==> src/rtl/quad_pkg.sv <==
// Shared phase/state definitions for the quadrature decoder.
// Latency: n/a (types, constants and pure functions only).
// Backpressure: n/a.
package quad_pkg;

    // Low two bits of each phase state are the {A,B} levels it represents,
    // so a phase can be mapped to a state with a plain cast.
    typedef enum logic [2:0] {
        ST_P00  = 3'b000,
        ST_P01  = 3'b001,
        ST_P10  = 3'b010,
        ST_P11  = 3'b011,
        ST_INIT = 3'b100
    } state_t;

    localparam logic [1:0] PH_00 = 2'b00;
    localparam logic [1:0] PH_10 = 2'b10;
    localparam logic [1:0] PH_11 = 2'b11;
    localparam logic [1:0] PH_01 = 2'b01;

    // Forward rotation (A leads B): 00 -> 10 -> 11 -> 01 -> 00
    function automatic logic [1:0] fwd_next(input logic [1:0] ph);
        case (ph)
            PH_00:   fwd_next = PH_10;
            PH_10:   fwd_next = PH_11;
            PH_11:   fwd_next = PH_01;
            default: fwd_next = PH_00;
        endcase
    endfunction

    // Reverse rotation: 00 -> 01 -> 11 -> 10 -> 00
    function automatic logic [1:0] rev_next(input logic [1:0] ph);
        case (ph)
            PH_00:   rev_next = PH_01;
            PH_01:   rev_next = PH_11;
            PH_11:   rev_next = PH_10;
            default: rev_next = PH_00;
        endcase
    endfunction

    function automatic state_t phase_state(input logic [1:0] ph);
        phase_state = state_t'({1'b0, ph});
    endfunction

endpackage

==> src/rtl/quad_sync.sv <==
// Two-flop synchronizer for the {A,B} pair, optional 2-sample glitch filter.
// Latency: 2 cycles to o_ab (3 with QUAD_GLITCH_FILTER_EN defined).
// Backpressure: none; o_vld rises once real samples have flushed the pipeline.
// Ports: i_clk, i_rst (sync active-high), i_a/i_b async inputs,
//        o_ab synchronized {A,B}, o_vld high once o_ab carries post-reset data.
// Build option: QUAD_GLITCH_FILTER_EN accepts a new {A,B} only after two
// consecutive identical synchronized samples.
module quad_sync (
    input  logic       i_clk,
    input  logic       i_rst,
    input  logic       i_a,
    input  logic       i_b,
    output logic [1:0] o_ab,
    output logic       o_vld
);
    logic [1:0] r_s1;
    logic [1:0] r_s2;
    logic [1:0] r_vld;   // tracks how far real data has travelled down the chain

    always_ff @(posedge i_clk) begin
        if (i_rst) begin
            r_s1  <= 2'b00;
            r_s2  <= 2'b00;
            r_vld <= 2'b00;
        end else begin
            r_s1  <= {i_a, i_b};
            r_s2  <= r_s1;
            r_vld <= {r_vld[0], 1'b1};
        end
    end

`ifdef QUAD_GLITCH_FILTER_EN
    logic [1:0] r_prev;
    logic [1:0] r_hold;
    logic       r_vld3;
    logic       r_have;
    logic       w_eq;
    logic       w_acc;

    // The accepted value is presented combinationally on the second matching
    // sample, so the filter costs exactly one extra cycle.
    assign w_eq  = r_vld3 && (r_s2 == r_prev);
    assign w_acc = w_eq || r_have;
    assign o_ab  = w_eq ? r_s2 : r_hold;
    assign o_vld = w_acc;

    always_ff @(posedge i_clk) begin
        if (i_rst) begin
            r_prev <= 2'b00;
            r_hold <= 2'b00;
            r_vld3 <= 1'b0;
            r_have <= 1'b0;
        end else begin
            r_prev <= r_s2;
            r_hold <= o_ab;
            r_vld3 <= r_vld[1];
            r_have <= w_acc;
        end
    end
`else
    assign o_ab  = r_s2;
    assign o_vld = r_vld[1];
`endif

endmodule

==> src/rtl/quad_decoder.sv <==
// Quadrature decoder: signed position, angle within revolution, step/rev pulses.
// Latency: 3 cycles from capturing edge to pos/step (4 with QUAD_GLITCH_FILTER_EN).
// Backpressure: none; every valid edge is counted, pulses are single-cycle.
// Ports: clk, rst (sync active-high), sensorA/sensorB async quadrature inputs,
//        clr sync clear; pos, angle, dir, step, rev, err (sticky) outputs.
// Build option: QUAD_GLITCH_FILTER_EN enables the input glitch filter in quad_sync.
module quad_decoder
    import quad_pkg::*;
#(
    parameter int WIDTH = 32,
    parameter int CPR   = 8
) (
    input  logic                      clk,
    input  logic                      rst,
    input  logic                      sensorA,
    input  logic                      sensorB,
    input  logic                      clr,
    output logic signed [WIDTH-1:0]   pos,
    output logic [$clog2(CPR)-1:0]    angle,
    output logic                      dir,
    output logic                      step,
    output logic                      rev,
    output logic                      err
);
    localparam int AW = $clog2(CPR);
    localparam logic [AW-1:0] ANG_MAX = AW'(CPR - 1);

    logic [1:0] w_ab;
    logic       w_vld;

    quad_sync u_sync (
        .i_clk (clk),
        .i_rst (rst),
        .i_a   (sensorA),
        .i_b   (sensorB),
        .o_ab  (w_ab),
        .o_vld (w_vld)
    );

    state_t                   r_state;
    state_t                   w_state_nxt;
    logic                     w_fwd;
    logic                     w_rev;
    logic                     w_bad;
    logic [1:0]               w_cur_ph;
    logic signed [WIDTH-1:0]  r_pos;
    logic [AW-1:0]            r_angle;
    logic                     r_dir;
    logic                     r_step;
    logic                     r_rev;
    logic                     r_err;

    assign w_cur_ph = r_state[1:0];

    always_comb begin
        w_state_nxt = r_state;
        w_fwd       = 1'b0;
        w_rev       = 1'b0;
        w_bad       = 1'b0;
        if (w_vld) begin
            if (r_state == ST_INIT) begin
                // first real sample only establishes the phase
                w_state_nxt = phase_state(w_ab);
            end else if (w_ab == w_cur_ph) begin
                w_state_nxt = r_state;
            end else if (w_ab == fwd_next(w_cur_ph)) begin
                w_fwd       = 1'b1;
                w_state_nxt = phase_state(w_ab);
            end else if (w_ab == rev_next(w_cur_ph)) begin
                w_rev       = 1'b1;
                w_state_nxt = phase_state(w_ab);
            end else begin
                // both channels moved at once: direction unknown, resync
                w_bad       = 1'b1;
                w_state_nxt = phase_state(w_ab);
            end
        end
    end

    always_ff @(posedge clk) begin
        if (rst) begin
            r_state <= ST_INIT;
            r_pos   <= '0;
            r_angle <= '0;
            r_dir   <= 1'b0;
            r_step  <= 1'b0;
            r_rev   <= 1'b0;
            r_err   <= 1'b0;
        end else begin
            // phase is always absorbed, even when clr discards the count
            r_state <= w_state_nxt;
            r_step  <= 1'b0;
            r_rev   <= 1'b0;
            if (clr) begin
                r_pos   <= '0;
                r_angle <= '0;
                r_err   <= 1'b0;
            end else if (w_fwd) begin
                r_pos  <= r_pos + WIDTH'(1);
                r_dir  <= 1'b1;
                r_step <= 1'b1;
                if (r_angle == ANG_MAX) begin
                    r_angle <= '0;
                    r_rev   <= 1'b1;
                end else begin
                    r_angle <= r_angle + AW'(1);
                end
            end else if (w_rev) begin
                r_pos  <= r_pos - WIDTH'(1);
                r_dir  <= 1'b0;
                r_step <= 1'b1;
                if (r_angle == '0) begin
                    r_angle <= ANG_MAX;
                    r_rev   <= 1'b1;
                end else begin
                    r_angle <= r_angle - AW'(1);
                end
            end else if (w_bad) begin
                r_err <= 1'b1;
            end
        end
    end

    assign pos   = r_pos;
    assign angle = r_angle;
    assign dir   = r_dir;
    assign step  = r_step;
    assign rev   = r_rev;
    assign err   = r_err;

endmodule

==> config.mk <==
export PLATFORM = asap7
export DESIGN_NAME = quad_decoder
export DESIGN_NICKNAME = d
export VERILOG_FILES = /design/src/rtl/quad_pkg.sv /design/src/rtl/quad_sync.sv /design/src/rtl/quad_decoder.sv
export SDC_FILE = /design/constraint.sdc
export NUM_CORES = 1
export LEC_CHECK = 0
export BUFFER_PORTS_ARGS = -buffer_cell BUFx4_ASAP7_75t_R
export CAP_MARGIN = 20
export CORE_MARGIN = 1
export CORE_UTILIZATION = 60
export CORNER = TC
export DETAILED_ROUTE_END_ITERATION = 7
export HOLD_SLACK_MARGIN = 12.0
export PLACE_DENSITY = 0.84
export SLEW_MARGIN = 20
export SYNTH_ARGS = -nofsm -noshare
export SYNTH_HDL_FRONTEND = slang
export SYNTH_SLANG_ARGS = --single-unit
==> constraint.sdc <==
# times in ps, capacitances in fF
create_clock -name clk -period 847 [get_ports clk]
set_clock_uncertainty 5 [all_clocks]
set_input_delay 169.4 -clock clk [delete_from_list [all_inputs] [get_ports clk]]
set_output_delay 169.4 -clock clk [all_outputs]
set_load 0.5 [all_outputs]
==> qor.yml, run 1 <==
die:
  die_width_um: 12.3
  chipHeight_um: 12.3
  dieArea_um2: 152
  initial_core_util_pct: 62.5
  core_area_um2: 102
  std_cell_rows: 37
  io_pins: 44
place:
  pre_cts_slack_ps: 181
  postPlaceCellArea_um2: 66.3
  portBuffers: 43
  place_congestion: 0.621
  place_inst: 618
  hpwl_um: 988
detailed_routing:
  routed_via_density: 8.21
  ant_nets: 0
  wl_m3_um: 694
  m2_length_um: 474
  route.m4.wl_um: 175
  remaining_drc_errors: 0
  wire_per_inst_um: 2.20
  wl_um: 1370
  drtIter0Drc: 197
  drt_pre_antenna_iters: 4
  vias: 5133
synthesis:
  synth-seq-cells: 48
  ys_seq_area_share_pct: 21.9
  synth_cell_types: 49
  yosysWarnings: 1
  syn_nets: 557
  synth_async_sr_flop_share_pct: 0
  synth_ff_type: "DFFHQNx1"
  syn_area_per_cell_um2: 0.116
  syn_inst: 551
  synth_area_um2: 64.0
job:
  max_cap_viol_count: 0
worst_setup_path:
  start_kind: "flop"
  path_class: "flop to flop"
  critPathCaptureType: "flop"
  critPathMaxFanout: 52
  cp.required_ps: 893
  worstPathArrival_ps: 737
clocking:
  cts_buffers: 5
  clockRootBuffer: "BUFx2"
  clkSinkCount: 48
  cts_tree: "done"
  clk_pin_slew_ps: 44
  cts_setup_buffers: 0
  ctsHoldBuffers: 0
  clock_latency_ps: 59
  clockBufferDepth: 2
  cts_resized: 0
  cts_max_level: 2
sta:
  hold_viol_final: 0
  fin_setup_tns_ps: 0
  maxSlewViolCount: 0
  fmaxAchievable_mhz: 1450
  setup_viol: 0
  worst_slack_ps: 156
  rsz0062_at_grt: "false"
  period_minus_slack_ps: 691
  relSlewSlack_pct: 31.3
  period_share_pct: 81.6
  tightest_slew_ps: 220
global_route:
  grt_pass1_vias: 4535
  grt_util_all_layers_pct: 11.0
  grt_pass1_wl_um: 2200
  grt_max_degree: 53
  grt-ovfl-total: 0
pwr:
  power.density_nw_per_um2: 2390
  leakagePower_nw: 72.8
  vdd_drop_max_mv: 1.18
  p_total_w: 0.000160
final_layout:
  antenna_cells: 0
  multi_input_comb_area_um2: 42.8
  syn2layout_area_growth_pct: 4.37
  design_area_um2: 66.8
  fill_cells: 579
  ff_latch_area_um2: 14.0
  instances_no_fill: 625
  nets: 557
  drive_gt1_share_pct: 33.6
min_path:
  hold_path_class: "flop to flop"
outcome:
  outcome: "finished, final reports clean"
[worst paths after layout]
check / startpoint / endpoint / slack, ps / depth (start not counted)
worst min-delay path: u_sync.r_s1[1]$_SDFF_PP0_ / u_sync.o_ab[1]$_SDFF_PP0_ / 42 / 1
worst max register to register: u_sync.o_ab[0]$_SDFF_PP0_ / pos[30]$_SDFFE_PP0P_ / 156 / 13
worst min register to register: u_sync.r_s1[1]$_SDFF_PP0_ / u_sync.o_ab[1]$_SDFF_PP0_ / 42 / 1
worst max-delay path: u_sync.o_ab[0]$_SDFF_PP0_ / pos[30]$_SDFFE_PP0P_ / 156 / 13
[layer usage]
| metal | up-vias | GRT usage [%] | part of all wire [%] |
|---|---|---|---|
| M4 | 46 | 3.46 | 13 |
| M1 | 1932 | - | - |
| M5 | 0 | 2.02 | 2.0 |
| M3 | 406 | 23.0 | 51 |
| M2 | 2749 | 25.2 | 35 |
| M7 | - | 0 | 0 |
| M6 | 0 | 0 | 0 |
[cell type report]
class | count | area share [%]
Timing Repair Buffer | 44 | 6.70
Clock inverter | 2 | 0.218
Inverter | 64 | 4.28
Tap cell | 74 | 3.23
Multi-Input combinational cell | 388 | 64.1
Sequential cell | 48 | 20.9
Clock buffer | 5 | 0.545
[critical path: stages (launching register included)]
cell and delay [ps]:
DFFHQNx1 95, XOR2x1 41, OR4x2 76, AND2x4 61, INVx4 62, FAx1 51
INVx1 35, AND4x1 38, OA31x2 34, AOI221x1 37, OA211x2 54, NAND2x1 14
AND4x1 35, OR3x1 17
[per-stage QoR]
step	utilization, %	hold WS, ps
after global placement	64.7	43.6
after detailed placement	64.7	43.8
after CTS	65.2	42.8
final	65.2	42.2
after global routing	65.2	43.9
after floorplan	-	43.6
[flip-flops by register name (all words and copies together), names as in the netlist]
register      cells
u_sync.o_ab       2
pos              32
dir               1
angle             3
rev               1
r_state           3
err               1
u_sync.r_vld      2
step              1
u_sync.r_s1       2
[synthesized netlist by cell type, types with 5 or more instances]
master    instances  area (um2)
AO211x2           7        1.63
DFFHQNx1         48        14.0
OR3x1            44        3.85
AO22x1            6       0.787
XNOR2x2          27        4.33
OR4x1            14        1.43
INVx1            62        2.71
OAI21x1           8       0.933
NOR2x1           17        1.49
NOR3x1            5       0.802
OR2x2            11       0.962
OA21x2           22        2.25
AND2x2           39        3.41
AND4x1           32        3.27
AOI21x1          11        1.28
BUFx2            36        2.62
AO32x1            6       0.700
AND3x1           27        2.36
AOI211x1          7        1.22
BUFx3             7       0.612
NAND2x1          19        1.66
OA211x2           8       0.933
AO21x1           34        2.97
AND5x1            7       0.816
BUFx6f            6       0.875
[cell usage in the layout, fill, tap and decap left out, types with 2 or more instances in the layout]
cell | Yosys | routed
BUFx2 | 36 | 5
NAND3x1 | 4 | 4
BUFx4 | 0 | 43
OR4x1 | 14 | 14
AOI22x1 | 3 | 3
AND2x4 | 2 | 2
AO211x2 | 7 | 7
DFFHQNx1 | 48 | 48
INVx3 | 0 | 2
OAI21x1 | 8 | 8
INVx1 | 62 | 62
NOR2x1 | 17 | 17
OA31x2 | 4 | 4
OR3x1 | 44 | 44
OA22x2 | 2 | 2
AOI211x1 | 7 | 7
OR2x2 | 11 | 11
AO21x1 | 34 | 34
AOI21x1 | 11 | 11
AND3x1 | 27 | 27
XNOR2x2 | 27 | 27
AND2x2 | 39 | 39
AO32x1 | 6 | 6
AND4x1 | 32 | 32
OAI22x1 | 2 | 2
OA211x2 | 8 | 8
AO22x1 | 6 | 6
AND5x1 | 7 | 7
NOR3x1 | 5 | 5
NAND2x1 | 19 | 19
AO221x1 | 2 | 2
OA21x2 | 22 | 22
AND4x2 | 2 | 2
OR5x1 | 4 | 4
[logic make-up (layout without fill, tap and decap cells)]
| kind of cell | count (synthesis) | after routing | share of synthesized area (%) |
|---|---|---|---|
| buf+inv | 115 | 115 | 11.3 |
| flops | 48 | 48 | 21.9 |
| xor+xnor | 30 | 30 | 7.56 |
| compound gates | 127 | 127 | 24.6 |
| fa+ha+maj | 1 | 1 | 0.319 |
| simple gates | 230 | 230 | 34.4 |
[power by group]
part | switching (W) | internal (W)
combinational | 0.0000277 | 0.0000294
clock | 0.0000227 | 0.00000708
sequential | 0.00000412 | 0.0000689
Note: power is estimated with default switching activity, not from simulation.
==> inputs of run 2 (changes only) <==
==> constraint.sdc (replaced) <==
# times in ps, capacitances in fF
create_clock -name clk -period 703 [get_ports clk]
set_clock_uncertainty 5 [all_clocks]
set_input_delay 140.6 -clock clk [delete_from_list [all_inputs] [get_ports clk]]
set_output_delay 140.6 -clock clk [all_outputs]
set_load 0.5 [all_outputs]
==> qor.yml, run 2 (synthesis results as in run 1) <==
place:
  hpwl_um: 1010  # +2.5%
  postPlaceCellArea_um2: 66.4  # +0.13%
  portBuffers: 43  # unchanged
  place_congestion: 0.591  # -4.9%
clocking:
  cts_resized: 0  # unchanged
  clockBufferDepth: 2  # unchanged
  cts_tree: "done"
  clock_latency_ps: 61  # +2 ps
  clk_pin_slew_ps: 45  # +2 ps
  cts_setup_buffers: 0  # unchanged
  ctsHoldBuffers: 0  # unchanged
  cts_max_level: 2  # unchanged
  clkSinkCount: 48  # unchanged
  clockRootBuffer: "BUFx2"
  cts_buffers: 5  # unchanged
sta:
  rsz0062_at_grt: "false"
  relSlewSlack_pct: 28.3  # -3.0 points
  fmaxAchievable_mhz: 1690  # +17%
  tightest_slew_ps: 229  # +9.65 ps
  setup_viol: 0  # unchanged
  maxSlewViolCount: 0  # unchanged
  period_minus_slack_ps: 593  # -98.4 ps
  period_share_pct: 84.4  # +2.7 points
  hold_viol_final: 0  # unchanged
  fin_setup_tns_ps: 0  # unchanged
die:
  die_width_um: 12.3  # unchanged
  chipHeight_um: 12.3  # unchanged
  initial_core_util_pct: 62.5  # unchanged
  core_area_um2: 102  # unchanged
  std_cell_rows: 37  # unchanged
  dieArea_um2: 152  # unchanged
  io_pins: 44  # unchanged
final_layout:
  largest_reg_flops: 32  # unchanged
  antenna_cells: 0  # unchanged
  layout_commonest_cell: "INVx1"
  nets: 558  # +0.18%
  post-route-util_pct: 65.5  # +0.28 points
  layout_common_cells: "INVx1, DFFHQNx1, OR3x1, BUFx4, AND2x2"
  syn2layout_area_growth_pct: 4.83
  design_area_um2: 67.1  # +0.44%
  fill_cells: 567  # -2.1%
  drive_gt1_share_pct: 33.8  # +0.24 points
min_path:
  hold_depth: 1  # unchanged
  hold_start: "u_sync.r_vld[0]$_DFF_P_"
  min_to: "u_sync.r_vld[1]$_SDFF_PP0_"
  hold_path_class: "flop to flop"
worst_setup_path:
  r2r-start: "u_sync.o_ab[0]$_SDFF_PP0_"
  critPathSlowestCell: "DFFHQNx1"
  path_class: "flop to flop"
  regToRegEndpoint: "pos[28]$_SDFFE_PP0P_"
  critPathCaptureType: "flop"
  start_kind: "flop"
  critPathMaxFanout: 40  # -23%
  worstSetupPathDepth: 13  # unchanged
  crit_chain: "NAND3x1 > AO211x2 > AND2x4 > INVx4 > FAx1 > INVx1 > OR5x1 > OA21x2 > OA21x2 > OA33x2 > OA22x2 > NAND3x1 > AND4x2"
  cp.required_ps: 744  # -149 ps
  regToRegSetupSlack_ps: 110  # -46 ps
  max_stage_delay_ps: 95  # about the same
  reg2regPathDepth: 13  # unchanged
  cp.buffers_inverters: 2  # unchanged
  crit_path_start: "u_sync.o_ab[0]$_SDFF_PP0_"
  crit_family: "simple AND/OR/NAND/NOR gates"
  worstPathArrival_ps: 634  # -103 ps
detailed_routing:
  vias: 5150  # +0.33%
  remaining_drc_errors: 0  # unchanged
  routed_via_density: 8.21  # about the same
  wire_per_inst_um: 2.22  # +1.1%
  drt_pre_antenna_iters: 4  # unchanged
  wl_um: 1390  # +1.4%
  ant_nets: 0  # unchanged
  drtIter0Drc: 168  # -15%
job:
  max_cap_viol_count: 0  # unchanged
outcome:
  outcome: "finished, final reports clean"
pwr:
  leakagePower_nw: 73.3  # +0.67%
  vdd_drop_max_mv: 1.18  # about the same
  power.density_nw_per_um2: 2980  # +24%
global_route:
  grt_pass1_vias: 4643  # +2.4%
  grt_util_all_layers_pct: 11.1  # +0.076 points
  grt_pass1_wl_um: 2230  # +1.5%
  grt_max_degree: 52  # -1.9%
  grt-ovfl-total: 0  # unchanged
run 2: worst max-delay path by stage:
| stage | endpoint | slack, ps |
|---|---|---|
| 3_5_place_dp | pos[28]$_SDFFE_PP0P_ | 122 |
| 6_report | pos[28]$_SDFFE_PP0P_ | 110 |
| 5_1_grt | pos[28]$_SDFFE_PP0P_ | 90 |
| 3_3_place_gp | pos[28]$_SDFFE_PP0P_ | 132 |
| 4_1_cts | pos[28]$_SDFFE_PP0P_ | 115 |
| 2_1_floorplan | pos[30]$_SDFFE_PP0P_ | 164 |
run 2: routing by layer:
layer,vias up,wire [um],global-route usage [%]
M7,-,0,0
M6,0,0,0
M5,0,23,2.05
M4,32,167,2.78
M3,438,706,23.5
M2,2744,493,25.6
M1,1936,-,-
run 2: cell type report:
| cell class | count | area (um2) | share of cell area (%) |
|---|---|---|---|
| Clock inverter | 1 | 0.0729 | 0.109 |
| Inverter | 64 | 2.86 | 4.26 |
| Clock buffer | 7 | 0.642 | 0.956 |
| Timing Repair Buffer | 45 | 4.56 | 6.80 |
| Sequential cell | 48 | 14.0 | 20.9 |
| Multi-Input combinational cell | 388 | 42.8 | 63.8 |
| Tap cell | 74 | 2.16 | 3.22 |
run 2: per-stage QoR:
step / instances / hold WS (ps) / power (W) / setup WS (ps)
after floorplan: 551 / 43.6 / 0.000153 / 164
after global placement: 619 / 43.4 / 0.000159 / 132
after detailed placement: 619 / 43.8 / 0.000160 / 122
after CTS: 627 / 43.1 / 0.000199 / 115
after global routing: 627 / 45.8 / 0.000204 / 89.6
final: 627 / 42.1 / 0.000200 / 110
run 2: power breakdown:
group	leakage (nW)	switching, W	total [W]	internal [W]
Sequential	10.6	0.00000487	0.0000878	0.0000830
Clock	0.793	0.0000275	0.0000427	0.0000152
Combinational	61.9	0.0000336	0.0000692	0.0000355
Total	73.3	0.0000660	0.000200	0.000134
